## src/rtl/ibex_rvfi_trace_buffer_if.sv

```systemverilog
//------------------------------------------------------------------------------
// ibex_rvfi_trace_buffer_if
// RVFI retirement inputs and trace drain port of the RVFI trace buffer.
// Revision: 1.0
//------------------------------------------------------------------------------
`default_nettype none

interface ibex_rvfi_trace_buffer_if #(
`ifdef IBEX_RVFI_TRACE_MEM_EN
  parameter int unsigned RecW = 145
`else
  parameter int unsigned RecW = 105
`endif
);
  logic            rvfi_valid_i;
  logic [63:0]     rvfi_order_i;
  logic [31:0]     rvfi_insn_i;
  logic            rvfi_trap_i;
  logic            rvfi_intr_i;
  logic [1:0]      rvfi_mode_i;
  logic [4:0]      rvfi_rd_addr_i;
  logic [31:0]     rvfi_rd_wdata_i;
  logic [31:0]     rvfi_pc_rdata_i;
  logic [31:0]     rvfi_mem_addr_i;
  logic [3:0]      rvfi_mem_rmask_i;
  logic [3:0]      rvfi_mem_wmask_i;
  logic            trace_valid_o;
  logic            trace_ready_i;
  logic [RecW-1:0] trace_rdata_o;

  // Buffer side
  modport slave (
    input  rvfi_valid_i, rvfi_order_i, rvfi_insn_i, rvfi_trap_i, rvfi_intr_i,
           rvfi_mode_i, rvfi_rd_addr_i, rvfi_rd_wdata_i, rvfi_pc_rdata_i,
           rvfi_mem_addr_i, rvfi_mem_rmask_i, rvfi_mem_wmask_i, trace_ready_i,
    output trace_valid_o, trace_rdata_o
  );

  // Core/sink side
  modport master (
    output rvfi_valid_i, rvfi_order_i, rvfi_insn_i, rvfi_trap_i, rvfi_intr_i,
           rvfi_mode_i, rvfi_rd_addr_i, rvfi_rd_wdata_i, rvfi_pc_rdata_i,
           rvfi_mem_addr_i, rvfi_mem_rmask_i, rvfi_mem_wmask_i, trace_ready_i,
    input  trace_valid_o, trace_rdata_o
  );
endinterface

`default_nettype wire

```

## src/rtl/ibex_rvfi_trace_buffer.sv

```systemverilog
//------------------------------------------------------------------------------
// ibex_rvfi_trace_buffer
// Captures one record per RVFI retirement into a FIFO drained over valid/ready,
// counting overflow drops and flagging rvfi_order gaps.
// Optional macro IBEX_RVFI_TRACE_MEM_EN adds {wmask, rmask, mem_addr} at the MSB.
// Revision: 1.0
//------------------------------------------------------------------------------
`default_nettype none

module ibex_rvfi_trace_buffer #(
  parameter int unsigned Depth    = 8,
  parameter int unsigned DropCntW = 16
) (
  input  logic                      clk_i,
  input  logic                      rst_i,
  input  logic                      enable_i,
  input  logic                      clear_i,
  ibex_rvfi_trace_buffer_if.slave   bus,
  output logic [$clog2(Depth):0]    level_o,
  output logic [DropCntW-1:0]       drop_cnt_o,
  output logic                      overflow_o,
  output logic                      order_err_o
);

  localparam int unsigned AW = $clog2(Depth);
  localparam int unsigned PW = AW + 1;
`ifdef IBEX_RVFI_TRACE_MEM_EN
  localparam int unsigned RecW = 145;
`else
  localparam int unsigned RecW = 105;
`endif

  typedef enum logic [0:0] {
    UNARMED = 1'b0,
    ARMED   = 1'b1
  } order_state_e;

  logic [RecW-1:0]     mem_q [Depth];
  logic [PW-1:0]       wr_ptr_q, rd_ptr_q;
  logic [DropCntW-1:0] drop_cnt_q;
  logic                overflow_q;
  logic                order_err_q, order_err_d;
  order_state_e        state_q, state_d;
  logic [63:0]         exp_order_q, exp_order_d;

  logic            capture, full, empty, push, pop, drop;
  logic [RecW-1:0] rec;

`ifdef IBEX_RVFI_TRACE_MEM_EN
  assign rec = {bus.rvfi_mem_wmask_i, bus.rvfi_mem_rmask_i, bus.rvfi_mem_addr_i,
                bus.rvfi_mode_i, bus.rvfi_intr_i, bus.rvfi_trap_i, bus.rvfi_rd_addr_i,
                bus.rvfi_rd_wdata_i, bus.rvfi_insn_i, bus.rvfi_pc_rdata_i};
`else
  assign rec = {bus.rvfi_mode_i, bus.rvfi_intr_i, bus.rvfi_trap_i, bus.rvfi_rd_addr_i,
                bus.rvfi_rd_wdata_i, bus.rvfi_insn_i, bus.rvfi_pc_rdata_i};

  logic unused_mem;
  assign unused_mem = ^{bus.rvfi_mem_addr_i, bus.rvfi_mem_rmask_i, bus.rvfi_mem_wmask_i};
`endif

  assign capture = bus.rvfi_valid_i & enable_i;
  assign empty   = (wr_ptr_q == rd_ptr_q);
  assign full    = (wr_ptr_q[AW-1:0] == rd_ptr_q[AW-1:0]) & (wr_ptr_q[AW] != rd_ptr_q[AW]);
  assign pop     = ~empty & bus.trace_ready_i;
  assign push    = capture & (~full | pop);
  assign drop    = capture & full & ~pop;

  // Storage is intentionally not reset; contents are only observed when non-empty.
  always_ff @(posedge clk_i) begin
    if (push) begin
      mem_q[wr_ptr_q[AW-1:0]] <= rec;
    end
  end

  always_ff @(posedge clk_i) begin
    if (rst_i) begin
      wr_ptr_q <= '0;
      rd_ptr_q <= '0;
    end else begin
      if (push) wr_ptr_q <= wr_ptr_q + 1'b1;
      if (pop)  rd_ptr_q <= rd_ptr_q + 1'b1;
    end
  end

  always_ff @(posedge clk_i) begin
    if (rst_i || clear_i) begin
      drop_cnt_q <= '0;
      overflow_q <= 1'b0;
    end else if (drop) begin
      overflow_q <= 1'b1;
      if (drop_cnt_q != {DropCntW{1'b1}}) drop_cnt_q <= drop_cnt_q + 1'b1;
    end
  end

  // A record arriving with clear_i still arms the tracker, without a check.
  always_comb begin
    state_d     = state_q;
    exp_order_d = exp_order_q;
    order_err_d = order_err_q;
    if (clear_i) begin
      state_d     = UNARMED;
      order_err_d = 1'b0;
    end
    if (capture) begin
      if (state_q == ARMED && !clear_i && bus.rvfi_order_i != exp_order_q) begin
        order_err_d = 1'b1;
      end
      exp_order_d = bus.rvfi_order_i + 64'd1;
      state_d     = ARMED;
    end
  end

  always_ff @(posedge clk_i) begin
    if (rst_i) begin
      state_q     <= UNARMED;
      exp_order_q <= '0;
      order_err_q <= 1'b0;
    end else begin
      state_q     <= state_d;
      exp_order_q <= exp_order_d;
      order_err_q <= order_err_d;
    end
  end

  assign bus.trace_valid_o = ~empty;
  assign bus.trace_rdata_o = mem_q[rd_ptr_q[AW-1:0]];
  assign level_o           = wr_ptr_q - rd_ptr_q;
  assign drop_cnt_o        = drop_cnt_q;
  assign overflow_o        = overflow_q;
  assign order_err_o       = order_err_q;

endmodule

`default_nettype wire
```

## src/flat_wrapper.sv

```systemverilog
// flat-port wrapper written by rule: the top's interface ports become plain ports
module ibex_rvfi_trace_buffer_flat 
#(
  parameter int unsigned Depth    = 8,
  parameter int unsigned DropCntW = 16
)
  (clk_i, rst_i, enable_i, clear_i, level_o, drop_cnt_o, overflow_o, order_err_o, bus_rvfi_valid_i, bus_rvfi_order_i, bus_rvfi_insn_i, bus_rvfi_trap_i, bus_rvfi_intr_i, bus_rvfi_mode_i, bus_rvfi_rd_addr_i, bus_rvfi_rd_wdata_i, bus_rvfi_pc_rdata_i, bus_rvfi_mem_addr_i, bus_rvfi_mem_rmask_i, bus_rvfi_mem_wmask_i, bus_trace_ready_i, bus_trace_valid_o, bus_trace_rdata_o);
  ibex_rvfi_trace_buffer_if bus_i ();
  input  logic clk_i;
  input  logic rst_i;
  input  logic enable_i;
  input  logic clear_i;
  output logic [$clog2(Depth):0] level_o;
  output logic [DropCntW-1:0] drop_cnt_o;
  output logic overflow_o;
  output logic order_err_o;
  input wire logic [$bits(bus_i.rvfi_valid_i)-1:0] bus_rvfi_valid_i;
  input wire logic [$bits(bus_i.rvfi_order_i)-1:0] bus_rvfi_order_i;
  input wire logic [$bits(bus_i.rvfi_insn_i)-1:0] bus_rvfi_insn_i;
  input wire logic [$bits(bus_i.rvfi_trap_i)-1:0] bus_rvfi_trap_i;
  input wire logic [$bits(bus_i.rvfi_intr_i)-1:0] bus_rvfi_intr_i;
  input wire logic [$bits(bus_i.rvfi_mode_i)-1:0] bus_rvfi_mode_i;
  input wire logic [$bits(bus_i.rvfi_rd_addr_i)-1:0] bus_rvfi_rd_addr_i;
  input wire logic [$bits(bus_i.rvfi_rd_wdata_i)-1:0] bus_rvfi_rd_wdata_i;
  input wire logic [$bits(bus_i.rvfi_pc_rdata_i)-1:0] bus_rvfi_pc_rdata_i;
  input wire logic [$bits(bus_i.rvfi_mem_addr_i)-1:0] bus_rvfi_mem_addr_i;
  input wire logic [$bits(bus_i.rvfi_mem_rmask_i)-1:0] bus_rvfi_mem_rmask_i;
  input wire logic [$bits(bus_i.rvfi_mem_wmask_i)-1:0] bus_rvfi_mem_wmask_i;
  input wire logic [$bits(bus_i.trace_ready_i)-1:0] bus_trace_ready_i;
  output wire logic [$bits(bus_i.trace_valid_o)-1:0] bus_trace_valid_o;
  output wire logic [$bits(bus_i.trace_rdata_o)-1:0] bus_trace_rdata_o;
  assign bus_i.rvfi_valid_i = bus_rvfi_valid_i;
  assign bus_i.rvfi_order_i = bus_rvfi_order_i;
  assign bus_i.rvfi_insn_i = bus_rvfi_insn_i;
  assign bus_i.rvfi_trap_i = bus_rvfi_trap_i;
  assign bus_i.rvfi_intr_i = bus_rvfi_intr_i;
  assign bus_i.rvfi_mode_i = bus_rvfi_mode_i;
  assign bus_i.rvfi_rd_addr_i = bus_rvfi_rd_addr_i;
  assign bus_i.rvfi_rd_wdata_i = bus_rvfi_rd_wdata_i;
  assign bus_i.rvfi_pc_rdata_i = bus_rvfi_pc_rdata_i;
  assign bus_i.rvfi_mem_addr_i = bus_rvfi_mem_addr_i;
  assign bus_i.rvfi_mem_rmask_i = bus_rvfi_mem_rmask_i;
  assign bus_i.rvfi_mem_wmask_i = bus_rvfi_mem_wmask_i;
  assign bus_i.trace_ready_i = bus_trace_ready_i;
  assign bus_trace_valid_o = bus_i.trace_valid_o;
  assign bus_trace_rdata_o = bus_i.trace_rdata_o;
  ibex_rvfi_trace_buffer #(.Depth(Depth), .DropCntW(DropCntW)) u_core (.clk_i(clk_i), .rst_i(rst_i), .enable_i(enable_i), .clear_i(clear_i), .bus(bus_i), .level_o(level_o), .drop_cnt_o(drop_cnt_o), .overflow_o(overflow_o), .order_err_o(order_err_o));
endmodule
```

## config.mk

```make
export PLATFORM = ihp-sg13g2
export DESIGN_NAME = ibex_rvfi_trace_buffer_flat
export DESIGN_NICKNAME = d
export VERILOG_FILES = /design/src/rtl/ibex_rvfi_trace_buffer_if.sv /design/src/rtl/ibex_rvfi_trace_buffer.sv /design/src/flat_wrapper.sv
export SDC_FILE = /design/constraint.sdc
export NUM_CORES = 1
export LEC_CHECK = 0
export BUFFER_PORTS_ARGS = -buffer_cell sg13g2_buf_2
export CAP_MARGIN = 30
export CORE_ASPECT_RATIO = 2
export CORE_MARGIN = 35
export CORE_UTILIZATION = 50
export DETAILED_ROUTE_END_ITERATION = 6
export PLACE_DENSITY = 0.8
export SLEW_MARGIN = 10
export SYNTH_ARGS = -nofsm -noshare
export SYNTH_HDL_FRONTEND = slang
export SYNTH_SLANG_ARGS = --single-unit
```

## constraint.sdc

```tcl
create_clock -name clk_i -period 2.9 [get_ports clk_i]
set_input_delay 0.145 -clock clk_i [delete_from_list [all_inputs] [get_ports clk_i]]
set_output_delay 0.145 -clock clk_i [all_outputs]
set_load 0.1 [all_outputs]
```

==> reports/qor.csv, run 1 <==
stage,metric,value,unit
run_status,outcome,"finished, violations left",
run_status,failing checks,fanout limit,
sta,hold_ws,136,ps
sta,Max Clk Rate,0.400,GHz
route,Total Wirelength,166000,µm
logic_synthesis,Yosys warning count,1,
setup_path,Reg2Reg Setup Slack,490,ps
power_and_ir_drop,Final Total Pwr,0.0388,W
sta,Least-Margin Pin Slew,833,ps
worst_hold_path,worst hold endpoint,u_core.exp_order_q[40],
global_route,Overflow after GRT,0,
final_layout,"non-filler cells, final",4667,
route,via count,28200,
setup_path,Worst setup SP type,input pin,
global_route,initial antenna violation count,1,
logic_synthesis,synth unique cells,35,
logic_synthesis,Area contributors post-synth,"dfrbpq_1 55%, mux2_1 21%, mux4_1 9.6%",
setup_path,crit-path max cell delay,390,ps
logic_synthesis,sequential-to-total area share from yosys stat,55.1,%
floorplan,Core Region,164000,µm²
global_route,global-route wire length before repair,243000,µm
cts,"Reg clk slew, reported paths",30,ps
cts,postcts setup bufs,0,
logic_synthesis,top_reg_cell synth,dfrbpq_1,
placed_design,PortBufs,302,
power_and_ir_drop,net switching power,0.00806,W
setup_path,"Buf+Inv Stages, Crit Path",5,
cts,H-Tree Depth,5,
final_layout,layout cell share with drive strength beyond 1,11.8,%
logic_synthesis,Mapped Cells,3144,
floorplan,row cnt,151,
power_and_ir_drop,Logic pwr share,14.6,%
setup_path,CP Cell Sequence,dlygate4sd3_1 -> buf_2 -> nand4_1 -> or4_1 -> nor3_2 -> buf_1 -> a21oi_1 -> dlygate4sd3_1 -> nor3_1 -> dlygate4sd3_1,
power_and_ir_drop,VDD IR max,7.09,mV
cts,Worst-Skew Late Latency,420,ps
route,detail-routed net length per standard cell,35.5,µm
floorplan,Initial Util,50.5,%
sta,relative slew slack,66.8,%
cts,Clock Path Buffers,4,
floorplan,Tapcells,0,
setup_path,CP arrival,2800,ps
final_layout,area delta synth->final,22.1,%
sta,max-fanout violation count,1,
sta,fin. max-slew vios,0,
setup_path,worst reg-to-reg path cell count,8,
setup_path,RR Startpoint,u_core.wr_ptr_q[0],
cts,CTS tree,built,
cts,clk root buf,buf_16,
sta,RSZ-0062 raised after global routing,false,
logic_synthesis,post-synthesis xor/xnor area fraction,1.85,%
worst_hold_path,Hold Path Depth,4,
placed_design,HPWL Detailed,123000,µm
power_and_ir_drop,P_leak,4800,nW
final_layout,"leading cell type in the layout, fill and taps excluded",mux2_1,
placed_design,Placer Congestion,0.533,
worst_hold_path,Worst Hold Class,input pin to flip-flop,
sta,"Hold Violations, Final",0,
final_layout,Diodes inserted,0,
power_and_ir_drop,part of the power in registers,51.7,%
cts,Post-CTS Resized,0,
final_layout,Layout Nets,4872,
logic_synthesis,Compound-Gate Fraction of Synth Area,1.27,%
route,DRT iter0 DRCs,1426,
final_layout,Fillers,7234,
sta,Final period util,86.1,%
global_route,largest net degree at the start of global routing,17,
setup_path,Worst setup EP type,flip-flop,
placed_design,Placed Instances,4296,
floorplan,Die ar.,232000,µm²
logic_synthesis,post-synthesis area per instance,26.4,µm²
setup_path,Top Family by Delay on Critical Path,buffers and inverters,
setup_path,Worst path slowest cell,dlygate4sd3_1,
logic_synthesis,post-synthesis cell area,83000,µm²
cts,Num CTS Buffers,166,
setup_path,required time of the critical path,3200,ps
route,first-pass iteration count of the detailed router,5,
floorplan,I/O pin count,343,
power_and_ir_drop,P_int,0.0308,W
floorplan,Die H,646,µm
power_and_ir_drop,PwrDens,383,nW/µm²
sta,setup violators final,0,
job,Max Cap Violations,0,
sta,Layout Skew,19.4,ps
power_and_ir_drop,Clock power frac,33.7,%
final_layout,final core occ,61.7,%
floorplan,die width,358,µm
final_layout,most frequent cells in the layout,"958 x mux2_1, 934 x dfrbpq_1, 934 x tiehi, 332 x buf_2, 266 x buf_1",
sta,Fin Setup TNS,0,ps
setup_path,RR Endpoint,u_core.mem_q[0][26],
setup_path,CP Max Fanout,8,
setup_path,Crit Path Category,input pin to flip-flop,
cts,Hold Buf Count CTS,193,
worst_hold_path,Hold Crit Start,bus_rvfi_order_i[38],
setup_path,crit-path most repeated cell,dlygate4sd3_1,
logic_synthesis,post-synthesis simple-gate area fraction,4.58,%
sta,min Tclk post-route,2500,ps
logic_synthesis,Yosys top cell area share,55.1,%
global_route,total track usage,9.17,%
route,Avg Vias per Cell,6.05,
route,post-route ant nets,0,
logic_synthesis,largest family of logic cells by synthesized area,multiplexers,
logic_synthesis,mux cell area share after synthesis,30.6,%
global_route,vias in the first global route,30200,
logic_synthesis,Yosys reg bits,934,
route,drt drc,0,
power_and_ir_drop,switch share,20.8,%
logic_synthesis,post-synth top area cell,dfrbpq_1,
cts,total clock sinks,934,
## worst reg2reg max path: stages (launching register included)
cell and delay [ps]:
dfrbpq_1 290, xnor2_1 180, nand3_1 160, o21ai_1 140, buf_1 180, nor4_2 580
buf_2 340, buf_1 210, mux2_1 210
## through the flow
stage	setup WS, ps	instance area [µm²]
after floorplan	1310	89800
after global placement	337	90200
after detailed placement	323	90200
after CTS	365	101000
after global routing	182	101000
final	402	101000
## how the worst max path moves through the flow
stage | start | endpoint | slack (ps) | depth (start not counted)
after global placement | u_core.wr_ptr_q[2] | u_core.mem_q[0][36] | 340 | 8
after global routing | u_core.wr_ptr_q[0] | u_core.mem_q[0][75] | 180 | 8
after detailed placement | u_core.wr_ptr_q[0] | u_core.mem_q[0][40] | 320 | 8
final | bus_rvfi_order_i[0] | u_core.exp_order_q[38] | 400 | 10
after floorplan | u_core.drop_cnt_o[0] | u_core.drop_cnt_o[11] | 1310 | 8
after CTS | u_core.wr_ptr_q[0] | u_core.mem_q[0][73] | 370 | 8
## layer usage
metal | GRT usage [%] | routed length, µm | vias to the layer above
Metal1 | - | - | 14500
Metal2 | 23.9 | 93200 | 13300
Metal3 | 13.6 | 68700 | 496
Metal4 | 0.139 | 3580 | 7
Metal5 | 0 | 38 | -
## state kept, by name (all words and copies together) (netlist names), named ones only
signal              cells
u_core.mem_q          840
u_core.exp_order_q     64
u_core.drop_cnt_o      16
u_core.rd_ptr_q         4
u_core.wr_ptr_q         4
u_core.order_err_o      1
u_core.overflow_o       1
u_core.state_q          1
## synthesized netlist by cell type (20+ instances only)
master / count
and2_1: 20
buf_4: 54
nand4_1: 38
mux4_1: 210
a21oi_1: 50
xor2_1: 69
nor2_1: 69
buf_2: 37
nand3_1: 41
nand2_1: 31
mux2_1: 958
inv_1: 20
nor4_1: 45
xnor2_1: 37
buf_16: 45
o21ai_1: 57
dfrbpq_1: 934
buf_1: 259
nor3_1: 68
## layout make-up
class                           count  area (µm²)  area share (%)
Tie cell                          934        6780            6.68
Sequential cell                   934       45800            45.1
Multi-Input combinational cell   1779       31800            31.3
Inverter                           20         109           0.107
Timing Repair Buffer              822        8960            8.84
Clock inverter                      1        7.26         0.00716
Clock buffer                      177        8030            7.92
## kinds of logic after synthesis
family | Yosys count
mux | 1168
simple gates | 391
flops | 934
xor+xnor | 106
other cells | 1
compound gates | 114
buf+inv | 430
## power by group through the flow
stage | clock network, W | logic, W | registers (W)
finish | 0.0131 | 0.00567 | 0.0201
global route | 0.0136 | 0.00602 | 0.0202
CTS | 0.0131 | 0.00571 | 0.0201
detailed placement | 0 | 0.00548 | 0.0202
global placement | 0 | 0.00543 | 0.0201
floorplan | 0 | 0.00424 | 0.0199
(Power assumes the default switching activity.)
==> run 2, diff against run 1 <==
--- a/config.mk
+++ b/config.mk
@@ -5,13 +5,13 @@
 export SDC_FILE = /design/constraint.sdc
 export NUM_CORES = 1
 export LEC_CHECK = 0
-export BUFFER_PORTS_ARGS = -buffer_cell sg13g2_buf_2
 export CAP_MARGIN = 30
 export CORE_ASPECT_RATIO = 2
 export CORE_MARGIN = 35
-export CORE_UTILIZATION = 50
+export CORE_UTILIZATION = 40
 export DETAILED_ROUTE_END_ITERATION = 6
-export PLACE_DENSITY = 0.8
+export DONT_BUFFER_PORTS = 1
+export PLACE_DENSITY = 0.66
 export SLEW_MARGIN = 10
 export SYNTH_ARGS = -nofsm -noshare
 export SYNTH_HDL_FRONTEND = slang
==> reports/qor.csv, run 2 (synthesized netlist as in run 1, its figures left out) <==
stage,metric,value,unit,change
global_route,Metal3 Usage GRT,11.5,%,was 13.6%
floorplan,Initial Util,40.4,%,was 50.5%
placed_design,"worst slack, placed",225,ps,was 323 ps
power_and_ir_drop,PwrDens,386,nW/µm²,was 383 nW/µm²
placed_design,HPWL Detailed,128000,µm,was 123000 µm
sta,setup violators final,0,,unchanged
global_route,layer with the highest usage,Metal2,,unchanged
sta,Final period util,90.6,%,was 86.1%
setup_path,Worst setup EP type,flip-flop,,unchanged
placed_design,PortBufs,0,,was 302
route,Total Wirelength,171000,µm,was 166000 µm
cts,H-Tree Depth,5,,unchanged
route,WL Metal3,70800,µm,was 68700 µm
global_route,global-route wire length before repair,246000,µm,was 243000 µm
sta,Layout Skew,13.0,ps,was 19.4 ps
floorplan,Core Region,206000,µm²,was 164000 µm²
route,Metal2 Wirelength,96100,µm,was 93200 µm
floorplan,Die ar.,280000,µm²,was 232000 µm²
sta,min Tclk post-route,2630,ps,was 2500 ps
final_layout,layout cell share with drive strength beyond 1,7.00,%,was 11.8%
cts,total clock sinks,934,,unchanged
final_layout,"leading cell type in the layout, fill and taps excluded",mux2_1,,unchanged
setup_path,Reg2Reg Setup Slack,340,ps,was 490 ps
final_layout,Fillers,10900,,was 7234
run_status,outcome,"finished, violations left",,unchanged
route,drt drc,0,,unchanged
final_layout,Largest register FFs,840,,unchanged
power_and_ir_drop,VDD IR max,9.33,mV,was 7.09 mV
sta,max-fanout violation count,2,,was 1
sta,Max Clk Rate,0.381,GHz,was 0.400 GHz
route,detail-routed net length per standard cell,38.3,µm,was 35.5 µm
sta,relative slew slack,62.8,%,was 66.8%
setup_path,CP arrival,2930,ps,was 2800 ps
route,post-route ant nets,0,,unchanged
sta,"Hold Violations, Final",0,,unchanged
worst_hold_path,Hold Path Depth,5,,was 4
sta,RSZ-0062 raised after global routing,false,,unchanged
setup_path,Worst setup SP type,input pin,,unchanged
final_layout,area delta synth->final,19.9,%,was 22.1%
global_route,Overflow after GRT,0,,unchanged
sta,Fin Setup TNS,0,ps,unchanged
route,first-pass iteration count of the detailed router,5,,unchanged
worst_hold_path,Worst Hold Class,input pin to flip-flop,,unchanged
sta,hold_ws,115,ps,was 136 ps
cts,"Reg clk slew, reported paths",30,ps,about the same
cts,postcts setup bufs,0,,unchanged
global_route,largest net degree at the start of global routing,37,,was 17
setup_path,crit path from,bus_rvfi_order_i[8],,was bus_rvfi_order_i[0]
floorplan,I/O pin count,343,,unchanged
global_route,total track usage,7.77,%,was 9.17%
route,Avg Vias per Cell,6.11,,was 6.05
final_layout,Layout Nets,4665,,was 4872
cts,clk root buf,buf_16,,unchanged
sta,Least-Margin Pin Slew,933,ps,was 833 ps
global_route,initial antenna violation count,11,,was 1
global_route,Metal2 Track Usage GR,20.2,%,was 23.9%
sta,final worst setup slack,273,ps,was 402 ps
job,Max Cap Violations,0,,unchanged
global_route,vias in the first global route,29000,,was 30200
power_and_ir_drop,P_leak,7390,nW,was 4800 nW
cts,Post-CTS Resized,0,,unchanged
floorplan,row cnt,169,,was 151
cts,Worst-Skew Late Latency,420,ps,about the same
power_and_ir_drop,Final Total Pwr,0.0384,W,was 0.0388 W
setup_path,RR Startpoint,u_core.wr_ptr_q[0],,unchanged
setup_path,CP Max Fanout,7,,was 8
cts,CTS tree,built,,unchanged
final_layout,area occupied by multi-input gates,31800,µm²,unchanged
setup_path,required time of the critical path,3200,ps,about the same
route,DRT iter0 DRCs,1377,,was 1426
run_status,failing checks,fanout limit,,unchanged
cts,Num CTS Buffers,166,,unchanged
worst_hold_path,Hold Crit Start,bus_rvfi_order_i[25],,was bus_rvfi_order_i[38]
final_layout,most frequent cells in the layout,"958 x mux2_1, 934 x dfrbpq_1, 934 x tiehi, 256 x buf_1, 233 x dlygate4sd3_1",,"was 958 x mux2_1, 934 x dfrbpq_1, 934 x tiehi, 332 x buf_2, 266 x buf_1"
cts,Clock Path Buffers,4,,unchanged
setup_path,worst reg-to-reg path cell count,8,,unchanged
sta,fin. max-slew vios,0,,unchanged
final_layout,register area,45800,µm²,unchanged
placed_design,Placer Congestion,0.514,,was 0.533
floorplan,die width,392,µm,was 358 µm
floorplan,Die H,714,µm,was 646 µm
floorplan,Tapcells,0,,unchanged
setup_path,Crit Path Category,input pin to flip-flop,,unchanged
route,via count,27300,,was 28200
route,Metal4 wire length,4370,µm,was 3580 µm
global_route,Metal4 Use GR,0.166,%,was 0.139%
[run 2: path summary, 6_finish.rpt]
kind | endpoint
hold / removal | u_core.exp_order_q[26]
setup reg to reg | u_core.mem_q[0][91]
hold reg to reg | u_core.mem_q[1][14]
setup / recovery | u_core.exp_order_q[63]
[run 2: critical path: stages]
cell	delay, ps
dlygate4sd3_1	440
nand4_1	290
or4_1	390
nor3_2	260
buf_1	210
buf_1	170
nand4_1	120
dlygate4sd3_1	420
and4_1	100
dlygate4sd3_1	370
[run 2: timing repair]
| item | CTS | global route |
|---|---|---|
| endpoints found under the setup margin | 0 | 0 |
| hold buffers | 233 | 0 |
| hold endpoints to repair | 926 | 0 |
[run 2: final cells by class]
type	count	share of cell area, %
Clock inverter	1	0.00729
Antenna cell	13	0.0710
Timing Repair Buffer	615	7.10
Multi-Input combinational cell	1779	31.9
Inverter	20	0.109
Sequential cell	934	45.9
Tie cell	934	6.81
Clock buffer	177	8.06
[run 2: report_power, final]
group / switching [W] / total [W] / internal [W]
registers: 0.000564 / 0.0201 / 0.0195
clock network: 0.00422 / 0.0131 / 0.00888
logic: 0.00317 / 0.00527 / 0.00209
[run 2: layer usage]
metal | share of wire [%] | up-vias
Metal1 | - | 14100
Metal3 | 41 | 524
Metal2 | 56 | 12700
Metal5 | 0.040 | -
Metal4 | 2.5 | 12
[run 2: metrics by stage]
stage                     area (µm²)  util [%]  cells
after floorplan                89800         -   4077
after global placement         87600      42.6   4043
after detailed placement       87600      42.6   4043
after CTS                      99500      48.4   4454
after global routing           99500      48.4   4460
final                          99600      48.4   4473
